`src/rtl/highscore_manager_pkg.sv`:
```
// highscore_manager_pkg
//   Shared constants and types for the high-score block.
//   - BUTTON_* : bit positions inside the 8-bit one-pulse button bus
//   - CHAR_A / CHAR_SPACE : first / last selectable character codes
//   - CHAR_SIZE / SCORE_SIZE : default character and score widths
//   - hs_phase_t : control phases of the high-score flow
package highscore_manager_pkg;

   localparam int BUTTON_UP    = 0;
   localparam int BUTTON_DOWN  = 1;
   localparam int BUTTON_LEFT  = 2;
   localparam int BUTTON_RIGHT = 3;

   localparam int CHAR_SIZE  = 5;
   localparam int SCORE_SIZE = 16;
   localparam int CHAR_A     = 0;
   localparam int CHAR_SPACE = 26;

   typedef enum logic [2:0] {
      IDLE,
      CHECK,
      NAMING,
      INSERT,
      DISPLAY
   } hs_phase_t;

endpackage

```
`src/rtl/highscore_manager_keypad.sv`:
```
// name_entry_keypad
//   Edits a NAME_LEN-character name with the four direction buttons.
//   Ports:
//     clk, rst        clock, synchronous active-high reset
//     clear           forces all characters to CHAR_MIN and cursor to 0
//     active          enables editing
//     event_onepulse  one-cycle button pulses (BUTTON_* positions)
//     name_entry      char j at [j*CHAR_SIZE +: CHAR_SIZE], j=0 leftmost
//     cursor          edit position; NAME_LEN is the confirm slot
//     confirm         combinational one-cycle confirm strobe
module name_entry_keypad #(
   parameter int NAME_LEN  = 3,
   parameter int CHAR_SIZE = highscore_manager_pkg::CHAR_SIZE,
   parameter int CHAR_MIN  = highscore_manager_pkg::CHAR_A,
   parameter int CHAR_MAX  = highscore_manager_pkg::CHAR_SPACE,
   localparam int CW       = $clog2(NAME_LEN + 1)
) (
   input  logic                          clk,
   input  logic                          rst,
   input  logic                          clear,
   input  logic                          active,
   input  logic [7:0]                    event_onepulse,
   output logic [NAME_LEN*CHAR_SIZE-1:0] name_entry,
   output logic [CW-1:0]                 cursor,
   output logic                          confirm
);
   import highscore_manager_pkg::BUTTON_UP;
   import highscore_manager_pkg::BUTTON_DOWN;
   import highscore_manager_pkg::BUTTON_LEFT;
   import highscore_manager_pkg::BUTTON_RIGHT;

   localparam logic [CHAR_SIZE-1:0] C_MIN    = CHAR_SIZE'(CHAR_MIN);
   localparam logic [CHAR_SIZE-1:0] C_MAX    = CHAR_SIZE'(CHAR_MAX);
   localparam logic [CW-1:0]        CUR_LAST = CW'(NAME_LEN);
   // Any button except LEFT/RIGHT confirms while on the confirm slot.
   localparam logic [7:0] CONFIRM_MASK =
      ~((8'd1 << BUTTON_LEFT) | (8'd1 << BUTTON_RIGHT));

   logic [CHAR_SIZE-1:0] chars_q [NAME_LEN];
   logic                 at_confirm;
   logic                 btn_up, btn_down, btn_left, btn_right;

   assign btn_up     = event_onepulse[BUTTON_UP];
   assign btn_down   = event_onepulse[BUTTON_DOWN];
   assign btn_left   = event_onepulse[BUTTON_LEFT];
   assign btn_right  = event_onepulse[BUTTON_RIGHT];
   assign at_confirm = (cursor == CUR_LAST);
   assign confirm    = active && at_confirm && |(event_onepulse & CONFIRM_MASK);

   // NOTE: every always_comb output gets a default first so no path can infer a latch.
   always_comb begin
      name_entry = '0;
      for (int j = 0; j < NAME_LEN; j++) name_entry[j*CHAR_SIZE +: CHAR_SIZE] = chars_q[j];
   end

   always_ff @(posedge clk) begin
      if (rst || clear) begin
         for (int j = 0; j < NAME_LEN; j++) chars_q[j] <= C_MIN;
         cursor <= '0;
      end else if (active && !confirm) begin
         // Priority UP > DOWN > LEFT > RIGHT, one action per cycle.
         if (btn_up || btn_down) begin
            for (int j = 0; j < NAME_LEN; j++) begin
               if (cursor == CW'(j)) begin
                  if (btn_up)
                     chars_q[j] <= (chars_q[j] == C_MAX) ? C_MIN : chars_q[j] + CHAR_SIZE'(1);
                  else
                     chars_q[j] <= (chars_q[j] == C_MIN) ? C_MAX : chars_q[j] - CHAR_SIZE'(1);
               end
            end
         end else if (btn_left) begin
            cursor <= (cursor == '0) ? CUR_LAST : cursor - CW'(1);
         end else if (btn_right) begin
            cursor <= at_confirm ? '0 : cursor + CW'(1);
         end
      end
   end

endmodule

```
`src/rtl/highscore_manager.sv`:
```
// highscore_manager
//   Owns a sorted ENTRIES-deep high-score table; checks a finished game's
//   score, lets the player enter a name, and performs a multi-cycle sorted
//   insert (new score placed below equal existing scores).
//   Ports:
//     clk, rst        clock, synchronous active-high reset
//     en              high while in the scoreboard scene
//     event_onepulse  one-cycle button pulses
//     new_score       final score of the finished game
//     done / busy     high in DISPLAY / INSERT
//     qualifies       result of the qualification check
//     rank            slot of the last insert; ENTRIES = not placed
//     cursor, name_entry            name editor state
//     table_scores, table_names     flattened table, entry 0 highest
module highscore_manager #(
   parameter int ENTRIES    = 5,
   parameter int NAME_LEN   = 3,
   parameter int SCORE_SIZE = highscore_manager_pkg::SCORE_SIZE,
   parameter int CHAR_SIZE  = highscore_manager_pkg::CHAR_SIZE,
   parameter int CHAR_MIN   = highscore_manager_pkg::CHAR_A,
   parameter int CHAR_MAX   = highscore_manager_pkg::CHAR_SPACE,
   localparam int RW        = $clog2(ENTRIES + 1),
   localparam int CW        = $clog2(NAME_LEN + 1),
   localparam int NW        = NAME_LEN * CHAR_SIZE
) (
   input  logic                            clk,
   input  logic                            rst,
   input  logic                            en,
   input  logic [7:0]                      event_onepulse,
   input  logic [SCORE_SIZE-1:0]           new_score,
   output logic                            done,
   output logic                            busy,
   output logic                            qualifies,
   output logic [RW-1:0]                   rank,
   output logic [CW-1:0]                   cursor,
   output logic [NW-1:0]                   name_entry,
   output logic [ENTRIES*SCORE_SIZE-1:0]   table_scores,
   output logic [ENTRIES*NW-1:0]           table_names
);
   import highscore_manager_pkg::hs_phase_t;
   import highscore_manager_pkg::IDLE;
   import highscore_manager_pkg::CHECK;
   import highscore_manager_pkg::NAMING;
   import highscore_manager_pkg::INSERT;
   import highscore_manager_pkg::DISPLAY;

   localparam logic [RW-1:0] NOT_PLACED = RW'(ENTRIES);
   localparam logic [RW-1:0] LAST_IDX   = RW'(ENTRIES - 1);

   hs_phase_t             state_q;
   logic [SCORE_SIZE-1:0] score_q;
   logic [RW-1:0]         idx_q;
   logic [SCORE_SIZE-1:0] scores_q [ENTRIES];
   logic [NW-1:0]         names_q  [ENTRIES];
   logic                  confirm;

   name_entry_keypad #(
      .NAME_LEN (NAME_LEN),
      .CHAR_SIZE(CHAR_SIZE),
      .CHAR_MIN (CHAR_MIN),
      .CHAR_MAX (CHAR_MAX)
   ) u_keypad (
      .clk           (clk),
      .rst           (rst),
      .clear         (state_q == IDLE),
      .active        (state_q == NAMING),
      .event_onepulse(event_onepulse),
      .name_entry    (name_entry),
      .cursor        (cursor),
      .confirm       (confirm)
   );

   always_comb begin
      table_scores = '0;
      table_names  = '0;
      for (int i = 0; i < ENTRIES; i++) begin
         table_scores[i*SCORE_SIZE +: SCORE_SIZE] = scores_q[i];
         table_names[i*NW +: NW]                  = names_q[i];
      end
   end

   // NOTE: sequential state uses non-blocking assignments so every register sees pre-edge values.
   always_ff @(posedge clk) begin
      if (rst) begin
         state_q   <= IDLE;
         score_q   <= '0;
         idx_q     <= '0;
         done      <= 1'b0;
         busy      <= 1'b0;
         qualifies <= 1'b0;
         rank      <= NOT_PLACED;
         // NOTE: the table is a register array, not RAM, because reset must visibly clear every entry.
         for (int i = 0; i < ENTRIES; i++) begin
            scores_q[i] <= '0;
            names_q[i]  <= {NAME_LEN{CHAR_SIZE'(CHAR_MAX)}};
         end
      end else begin
         case (state_q)
            IDLE: if (en) state_q <= CHECK;
            CHECK: begin
               score_q   <= new_score;
               qualifies <= (new_score > scores_q[ENTRIES-1]);
               if (!en) begin
                  state_q <= IDLE;
               end else if (new_score > scores_q[ENTRIES-1]) begin
                  state_q <= NAMING;
               end else begin
                  rank    <= NOT_PLACED;
                  done    <= 1'b1;
                  state_q <= DISPLAY;
               end
            end
            NAMING: begin
               if (!en) begin
                  state_q <= IDLE;
               end else if (confirm) begin
                  idx_q   <= LAST_IDX;
                  busy    <= 1'b1;
                  state_q <= INSERT;
               end
            end
            INSERT: begin
               // Bubble the hole upward while the entry above is strictly lower.
               if (idx_q != '0 && scores_q[idx_q - RW'(1)] < score_q) begin
                  scores_q[idx_q] <= scores_q[idx_q - RW'(1)];
                  names_q[idx_q]  <= names_q[idx_q - RW'(1)];
                  idx_q           <= idx_q - RW'(1);
               end else begin
                  scores_q[idx_q] <= score_q;
                  names_q[idx_q]  <= name_entry;
                  rank            <= idx_q;
                  busy            <= 1'b0;
                  done            <= 1'b1;
                  state_q         <= DISPLAY;
               end
            end
            DISPLAY: begin
               if (!en) begin
                  done    <= 1'b0;
                  state_q <= IDLE;
               end
            end
            default: state_q <= IDLE;
         endcase
      end
   end

endmodule

```
`config.mk`:
```
export PLATFORM = ihp-sg13g2
export DESIGN_NAME = highscore_manager
export DESIGN_NICKNAME = d
export VERILOG_FILES = /design/src/rtl/highscore_manager_pkg.sv /design/src/rtl/highscore_manager_keypad.sv /design/src/rtl/highscore_manager.sv
export SDC_FILE = /design/constraint.sdc
export NUM_CORES = 1
export LEC_CHECK = 0
export BUFFER_PORTS_ARGS = -buffer_cell sg13g2_buf_2
export CORE_UTILIZATION = 65
export CTS_CLUSTER_SIZE = 6
export DETAILED_ROUTE_END_ITERATION = 8
export GPL_ROUTABILITY_DRIVEN = 0
export MAX_ROUTING_LAYER = Metal4
export PLACE_DENSITY = 0.95
export SYNTH_ARGS = -nofsm -noshare
export SYNTH_HDL_FRONTEND = slang
export SYNTH_SLANG_ARGS = --single-unit
```
`constraint.sdc`:
```
create_clock -name clk -period 3.75 [get_ports clk]
set_clock_uncertainty 0.1 [all_clocks]
set_input_delay 0.375 -clock clk [delete_from_list [all_inputs] [get_ports clk]]
set_output_delay 0.375 -clock clk [all_outputs]
set_load 0.01 [all_outputs]
```
Yosys cells after proc, flatten, opt, wreduce, memory -nomap -nowiden
Memories as Yosys holds them, arrays and structs flattened.
Index checks and enable logic that the tools add are counted.
{"block": "word_totals", "reg_bits": 30, "ramBits": 170, "in_bits": 27, "output_inout_bits": 178, "word_cells": 169, "memories": 3}
{"block": "classes", "addsub": 9, "order_cmp": 2, "eq_ne": 19, "mux": 93, "bitwise_logic": 9, "reduce_logical": 26}
{"memory": "scores_q", "depth": 5, "word_bits": 16, "rd": 6, "rd_ports_with_merged_regs": 0, "wr": 5, "line": "highscore_manager.sv:53", "text": "logic [SCORE_SIZE-1:0] scores_q [ENTRIES];"}
{"memory": "names_q", "depth": 5, "word_bits": 15, "rd": 6, "rd_ports_with_merged_regs": 0, "wr": 5, "line": "highscore_manager.sv:54", "text": "logic [NW-1:0] names_q [ENTRIES];"}
{"memory": "u_keypad.chars_q", "depth": 3, "word_bits": 5, "rd": 3, "rd_ports_with_merged_regs": 0, "wr": 3, "line": "highscore_manager_keypad.sv:39", "text": "logic [CHAR_SIZE-1:0] chars_q [NAME_LEN];"}
{"op": "2-to-1 mux 5 bit", "count": 12}
{"op": "2-to-1 mux 1 bit", "count": 53}
{"op": "2-to-1 mux 3 bit", "count": 15}
{"op": "2-to-1 mux 16 bit", "count": 2}
{"op": "2-to-1 mux 15 bit", "count": 2}
{"op": "> comparator 16 bit", "count": 1}
{"op": "< comparator 16 bit", "count": 1}
{"op": "inequality test 2 bit, second input constant", "count": 8}
{"op": "AND reduction 4 bit", "count": 4}
{"op": "OR reduction 16 bit", "count": 1}
{"op": "adder 5 x 1 -> 5 bit, second input constant", "count": 3}
{"op": "equality test 5 bit, second input constant", "count": 3}
{"op": "logical NOT 5 bit", "count": 3}
{"op": "one-hot mux 3 bit (5 select lines)", "count": 1}
{"op": "OR reduction 15 bit", "count": 1}
{"op": "subtractor 5 x 1 -> 5 bit, second input constant", "count": 3}
{"op": "one-hot mux 3 bit (2 select lines)", "count": 2}
{"op": "2-to-1 mux 2 bit", "count": 4}
{"op": "OR 1 bit", "count": 8}
{"op": "equality test 3 x 2 -> 1 bit, second input constant", "count": 2}
{"op": "nonzero test 2 bit", "count": 3}
{"op": "nonzero test 3 bit", "count": 2}
{"op": "OR reduction 6 bit", "count": 1}
{"op": "AND reduction 5 bit", "count": 1}
{"op": "17 further kinds", "count": 22}

Longest topological paths before layout
Gate-level depths: netlist of the first run.
An unclocked memory read counts as a cell.
{"block": "logic_depth", "depth_word": 11, "ltp_mapped": 17, "depth_no_buf": 9}

Modules after synthesis
From an unflattened synthesis of the first run, not the netlist that was laid out.
{"block": "unflattened", "cells_unflattened": 1611, "hier_area_um2": 28187.2}
{"mod": "highscore_manager", "instances": 1, "cells_each": 1394, "area_per_inst_um2": 25362.4, "seq_area_each_um2": 13520.9}
{"mod": "name_entry_keypad", "instances": 1, "cells_each": 217, "area_per_inst_um2": 2824.8, "seq_area_each_um2": 832.8}

Worst setup path before layout of the first run
OpenSTA, ideal clock, no wires.
{"block": "synth_timing", "kind": "register to register", "start": "register idx_q[1]", "end": "memory names_q[1][14] (netlist bit)", "setup_time_ps": 138, "t_arrival_ps": 1872, "t_required_ps": 3512, "slack_ps": 1640, "stages_incl_launch_ff": 17, "path_buffers": 7, "synth_period_minus_slack_ps": 2110, "cell_sequence": "dfrbpq_1 -> buf_8 -> buf_16 -> buf_16 -> mux2_1 -> mux2_1 -> a221oi_1 -> buf_4 -> nand2_2 -> a221oi_1 -> o21ai_1 -> a221oi_1 -> buf_8 -> nand2b_1 -> buf_8 -> buf_16 -> a221oi_1"}
{"element": "start: declaration", "line": "highscore_manager.sv:52", "text": "logic [RW-1:0] idx_q;"}
{"element": "start signal: assignment", "line": "highscore_manager.sv:127", "text": "idx_q <= idx_q - RW'(1);"}
{"element": "end: declaration", "line": "highscore_manager.sv:54"}

==> run summary, run 1 <==
Outcome: completed
Uppermost layer routed: Metal4
Max-fanout violation count: 0
TritonCTS clock tree: built
Final WS setup: 0.449 ns
Syn. warnings: 1
Post-CTS Setup Bufs: 0
Worst-Margin Slew: 0.620 ns
Setup crit start kind: flop
Largest fanout on the critical path: 8
# port buffers: 204
Critical path class: reg2reg
# rows: 62
Sw frac: 16.6%
Area grow syn2layout: 15.7%
Hold Crit Class: in2reg
Post-synthesis xor/xnor area fraction: 0.677%
Netlist cell types: 41
Internal Power: 6.56 mW
Initial antenna violation count: 0
Cts repair resizes: 0
Worst-case clock buffer depth: 3
Via count: 22500
Hold_buf cts: 0
Layout Nets: 2991
CTS Sinks: 293
Clock root buffer: buf_8
Leakage: 1140 nW
Compound-Gate Fraction of Synth Area: 11.5%
Most common cell after layout, fill and taps aside: buf_1
Latest clock arrival within the worst-skew pair: 0.34 ns
Switching pwr: 1.31 mW
Flop pwr share: 53.3%
Fmax: 303 MHz
I/O pins: 205
Simple-gate portion of the synthesized area: 30.5%
Vias in the first global route: 20300
Worst path bufs/invs: 7
CP max-delay cell: mux4_1
Metal2 WL: 45300 um
Gr ovfl total: 0
Comb pwr share: 3.0%
Power density cells: 187 nW/um^2
# DRC: 0
Antenna Nets Post-Route: 0
Inserted Clock Buffers: 58
CTS clock-pin slew for the worst setup and hold paths: 0.03 ns
Core Area: 55300 um^2
Ys flop type: dfrbpq_1
CP max stage delay: 0.31 ns
Post-Syn Instances: 2371
Vias per cell: 7.58
Drt wl/cell: 35.2 um
N_taps: 0
FF-to-FF path depth: 16
1st-pass router iterations: 5
Most used cell, CP: buf_1
Cells along the critical path: buf_2, buf_1, mux4_1, and2_1, nor2_1, a22oi_1, nand2_1, o21ai_1, a221oi_1, buf_2, buf_2, buf_1, buf_1, buf_1, or4_1, nand3_1
Dpl ws: 0.678 ns
Final setup violation count: 0
Avg Cell Area, Syn: 15.4 um^2
Slew HR: 75.3%
Critical path depth: 16
Post-DP Area: 39400 um^2
Share of cells above drive strength 1: 9.80%
Final setup TNS: 0 ns
Mux contribution to synthesized area: 7.06%
Critical Path End Type: flop
Post-Syn Area: 36400 um^2
Fin crit share: 88.0%
Fin. max-slew vios: 0
Pin count of the biggest net entering global routing: 9
Final Cell Area: 42200 um^2
Initial core utilization: 65.8%
Hold Path Depth: 3
Placed cells: 2904
Die span in y: 272 um
First-pass GRT wire length: 155000 um
Die Width: 272 um
Routed wl Metal3: 40200 um
Die ar.: 73900 um^2
Final min period: 3.30 ns
WL Metal4: 19100 um
Sequential cell area fraction in the yosys report: 39.4%
RSZ-0062 raised after global routing: false
Largest family of logic cells by synthesized area: simple AND/OR/NAND/NOR gates
Hold violation total from the final report: 0
Final WL: 105000 um
Cell family with most CP delay: buffers and inverters
VDD IR-drop max: 0.00400 V
Clock share of power: 43.7%
Commonest cells after routing, fill and taps aside: buf_1 (350), nand3_1 (307), dfrbpq_1 (293), tiehi (293), o21ai_1 (260)
Hpwl dp: 76200 um
Ant diodes: 0
Number of synthesized register bits: 293
Critical path data required time: 3.85 ns
WP data arrival: 3.40 ns
Layout Cells excl Fill: 2970
DR iter-0 viols: 2503
Max Cap Violations: 0
GRT Total Usage: 24.7%
CTS HTree Levels: 3
-- cells in the mapped netlist (all sizes together) (6+ instances only) --
library cell | count | share of area (%)
buf | 321 | 9.9
nand3 | 307 | 7.6
dfrbpq | 293 | 39
o21ai | 260 | 6.5
nor2 | 222 | 4.4
nand2 | 202 | 4.0
or4 | 183 | 7.3
and2 | 87 | 2.2
a21oi | 78 | 2.0
inv | 63 | 0.95
mux4 | 56 | 5.9
a221oi | 51 | 2.0
nor4 | 50 | 1.5
nor2b | 44 | 1.1
mux2 | 24 | 1.2
nor3 | 23 | 0.61
a22oi | 19 | 0.57
nand2b | 14 | 0.35
a21o | 13 | 0.45
xnor2 | 13 | 0.52
and3 | 11 | 0.38
or2 | 11 | 0.27
nand4 | 10 | 0.30
nand3b | 6 | 0.21
-- flip-flops by register name, summed over array words and instances, names as in the netlist --
register,flops
done,1
state_q,3
qualifies,1
score_q,16
rank,3
busy,1
u_keypad.cursor,2
idx_q,3
names_q,120
scores_q,128
u_keypad.chars_q,15
-- worst register-to-register path, delay by kind of cell (launching register included) --
kind            cells  stage delay [ns]
compound gates      3             0.49
buf+inv             7             1.36
flops               1             0.23
mux                 1             0.31
simple gates        5             0.65
-- layout make-up --
cell class | count | area (um^2)
multi-input combinational | 1693 | 18100
sequential | 293 | 14400
fill | 2115 | 13200
timing repair buffer | 562 | 4460
clock buffer | 65 | 2750
tie | 293 | 2130
inverter | 63 | 347
clock inverter | 1 | 5.44
-- cells by family (layout without fill, tap and decap cells) --
family | Yosys count | after routing
xor gates and xnor gates | 17 | 17
DFF | 293 | 293
and+or+nand+nor | 1175 | 1175
muxes | 80 | 80
AOI/OAI and AO/OA | 421 | 421
buffers and inverters | 384 | 691
other | 1 | 293
-- stage by stage --
| step | total power [mW] | utilization [%] | hold WS (ns) |
|---|---|---|---|
| floorplan | 4.39 | - | 0.172 |
| global placement | 4.43 | 71.2 | 0.189 |
| detailed placement | 4.44 | 71.2 | 0.198 |
| CTS | 7.82 | 76.2 | 0.119 |
| global route | 7.98 | 76.2 | 0.119 |
| finish | 7.87 | 76.2 | 0.149 |
-- metal layers --
metal   up-vias  GRT usage, %
Metal5        -             -
Metal1     9641             -
Metal2    10300          45.1
Metal4        0          5.72
Metal3     2577          23.7
-- worst paths after layout --
path	to	start	slack, ns
setup / recovery	names_q[7][5]$_DFFE_PP_	idx_q[1]$_SDFFE_PP0P_	0.45
setup reg to reg	names_q[7][5]$_DFFE_PP_	idx_q[1]$_SDFFE_PP0P_	0.45
hold / removal	score_q[4]$_SDFFE_PP0P_	new_score[4]	0.15
hold reg to reg	names_q[6][2]$_DFFE_PP_	names_q[6][2]$_DFFE_PP_	0.21
-- power by group through the flow --
stage | combinational, mW | sequential, mW | clock [mW]
floorplan | 0.169 | 4.22 | 0
global placement | 0.203 | 4.23 | 0
detailed placement | 0.211 | 4.23 | 0
CTS | 0.216 | 4.20 | 3.40
global route | 0.254 | 4.20 | 3.53
finish | 0.237 | 4.20 | 3.44
Power figures use the tool's default switching activity.
==> run 2: changes to the inputs <==
--- a/config.mk
+++ b/config.mk
@@ -5,13 +5,15 @@
 export SDC_FILE = /design/constraint.sdc
 export NUM_CORES = 1
 export LEC_CHECK = 0
+export ABC_AREA = 1
 export BUFFER_PORTS_ARGS = -buffer_cell sg13g2_buf_2
-export CORE_UTILIZATION = 65
+export CORE_UTILIZATION = 63
 export CTS_CLUSTER_SIZE = 6
 export DETAILED_ROUTE_END_ITERATION = 8
 export GPL_ROUTABILITY_DRIVEN = 0
 export MAX_ROUTING_LAYER = Metal4
 export PLACE_DENSITY = 0.95
+export REMOVE_ABC_BUFFERS = 1
 export SYNTH_ARGS = -nofsm -noshare
 export SYNTH_HDL_FRONTEND = slang
 export SYNTH_SLANG_ARGS = --single-unit
==> run 2 against run 1 <==
  * Highest routed layer unchanged
  * Sequential power grew 8.3%
  * Power grew 27%
  * Maximum frequency shrank 3.0%
  * Clock-buffer cell count is the same
  * Synthesized cell count shrank 20%
  * Critical path type unchanged
  * Via count shrank 29%
  * Register-to-register slack lost 0.10 ns
==> run summary, run 2 <==
Outcome: completed
Share of the synthesized area in the top cell type: 51.5%
Sequential cell area fraction in the yosys report: 51.5%
Slew HR: 67.7%
Most used cell, CP: buf_1
Latest clock arrival within the worst-skew pair: 0.33 ns
Final min period: 3.40 ns
Critical Path End Type: flop
Ys flop type: dfrbpq_1
Inserted Clock Buffers: 58
Gr ovfl total: 0
Hold_buf cts: 0
CTS HTree Levels: 3
Post-Syn Instances: 1893
RSZ-0062 raised after global routing: false
Die Width: 245 um
Setup crit start kind: flop
Number of synthesized register bits: 293
Fin crit share: 90.8%
Layout Cells excl Fill: 2462
Largest regs: scores_q (128), names_q (120), score_q (16)
# port buffers: 204
Cts repair resizes: 0
Via count: 16000
Clock root buffer: buf_8
First-pass GRT wire length: 113000 um
Simple-gate portion of the synthesized area: 22.1%
Cells along the critical path: nor2_2, xnor2_1, buf_1, buf_1, nand3_1, o21ai_1, nor2_1, nor2_1, nand4_1, nor2b_1, nand2_1, nand2_1, nand2_2, nand2_2, buf_1, buf_1, nand3_1, nand3_1, o21ai_1
WP data arrival: 3.51 ns
Largest family of logic cells by synthesized area: simple AND/OR/NAND/NOR gates
Max-fanout violation count: 0
Die span in y: 245 um
Vias per cell: 6.50
Pin count of the biggest net entering global routing: 9
Vias in the first global route: 15000
N_taps: 0
Area leader, netlist: dfrbpq_1
Largest reg by FF count: scores_q
Post-synthesis xor/xnor area fraction: 0.729%
Initial antenna violation count: 0
GRT Total Usage: 21.9%
Avg Cell Area, Syn: 14.7 um^2
CP max-delay cell: xnor2_1
Worst-Margin Slew: 0.809 ns
Fmax: 294 MHz
# DRC: 0
Core Area: 43600 um^2
Share of cells above drive strength 1: 13.0%
Hpwl dp: 54800 um
CTS Sinks: 293
Fin. max-slew vios: 0
Hold violation total from the final report: 0
Die ar.: 60200 um^2
Fill count: 1589
Placed cells: 2396
Largest cells by area after synthesis: dfrbpq_1 (52%), nand3_1 (9.1%), o21ai_1 (8.0%), nand2_1 (5.2%), inv_1 (5.0%)
Final setup violation count: 0
Leakage: 849 nW
1st-pass router iterations: 5
Largest fanout on the critical path: 8
Post-CTS Setup Bufs: 0
Most instantiated cells after synthesis: dfrbpq_1 (293), nand3_1 (278), inv_1 (258)
Initial core utilization: 63.9%
Final WL: 74500 um
CP max stage delay: 0.34 ns
Hold Crit Class: in2reg
Mux contribution to synthesized area: 0.0651%
Drt wl/cell: 30.2 um
DR iter-0 viols: 1686
# rows: 55
Area occupied by registers: 14400 um^2
CTS clock-pin slew for the worst setup and hold paths: 0.03 ns
Area grow syn2layout: 23.1%
Post-Syn Area: 27900 um^2
VDD IR-drop max: 0.00417 V
Antenna Nets Post-Route: 0
Critical path data required time: 3.86 ns
Count leader, synth: dfrbpq_1
Layout Nets: 2483
Worst-case clock buffer depth: 3
Commonest cells after routing, fill and taps aside: dfrbpq_1 (293), tiehi (293), nand3_1 (278), inv_1 (259), o21ai_1 (246)
Compound-Gate Fraction of Synth Area: 15.4%
TritonCTS clock tree: built
Critical path class: reg2reg
Ant diodes: 0
Netlist cell types: 31
Power density cells: 292 nW/um^2
Multi-input gate area: 10700 um^2
Final hold slack: 0.171 ns
Number of flip-flops in the largest register: 128
Max Cap Violations: 0
I/O pins: 205
Syn. warnings: 1
==> run 2: cell types whose count changed after synthesis, moves of 75 or more <==
| cell | previous run | this run |
|---|---|---|
| a22oi_1 | 19 | 94 |
| and2_1 | 87 | 0 |
| buf_1 | 221 | 88 |
| inv_1 | 61 | 258 |
| nor2_1 | 220 | 136 |
| or4_1 | 183 | 0 |
==> run 2: cell families (layout without fill, tap and decap cells) <==
logic type / count (synthesis) / after routing
XOR/XNOR: 14 / 14
multiplexers: 1 / 1
AND/OR/NAND/NOR: 729 / 729
AO/OA/AOI/OAI: 454 / 454
other: 1 / 293
flip-flops: 293 / 293
buffers and inverters: 401 / 678
==> run 2: worst paths after layout <==
path	from	endpoint	slack [ns]	cells past startpoint
worst max-delay path	idx_q[0]$_SDFFE_PP0P_	names_q[3][0]$_SDFFCE_PN0P_	0.35	19
worst min-delay path	new_score[15]	score_q[15]$_SDFFE_PP0P_	0.17	3
worst max register to register	idx_q[0]$_SDFFE_PP0P_	names_q[3][0]$_SDFFCE_PN0P_	0.35	19
worst min register to register	scores_q[7][11]$_DFFE_PP_	scores_q[7][11]$_DFFE_PP_	0.20	2
==> run 2: report_power, final <==
| part | internal, mW | switching (mW) |
|---|---|---|
| sequential | 4.40 | 0.147 |
| clock | 2.33 | 1.05 |
| combinational | 0.556 | 1.53 |
==> run 2: stage by stage <==
stage          util [%]  power (mW)  setup slack [ns]  setup TNS (ns)  instance area [um^2]
2_1_floorplan         -        5.81            -0.579         -109.10                 28600
3_3_place_gp       72.3        6.42             0.739               0                 31500
3_5_place_dp       72.3        6.51             0.526               0                 31500
4_1_cts            78.7        9.91             0.465               0                 34300
5_1_grt            78.7        10.3            0.0862               0                 34300
6_report           78.7        10.0             0.346               0                 34300
==> run 2: cell type report <==
cell class / count / area share, %
sequential: 293 / 41.8
inverter: 263 / 4.22
timing repair buffer: 349 / 8.51
clock buffer: 65 / 8.02
tie: 293 / 6.20
multi-input combinational: 1198 / 31.2
clock inverter: 1 / 0.0159
==> run 2: metal layers <==
layer | wire length [um] | global-route usage (%)
Metal2 | 34900 | 41.0
Metal3 | 30300 | 22.4
Metal4 | 9240 | 2.28
Metal5 | 0 | -
==> run 2: worst max-delay path: cells and delay by family (launching register included) <==
| family | cells | cell delay, ns |
|---|---|---|
| compound gates | 2 | 0.27 |
| simple gates | 12 | 1.43 |
| flops | 1 | 0.25 |
| xor+xnor | 1 | 0.34 |
| buf+inv | 4 | 0.89 |
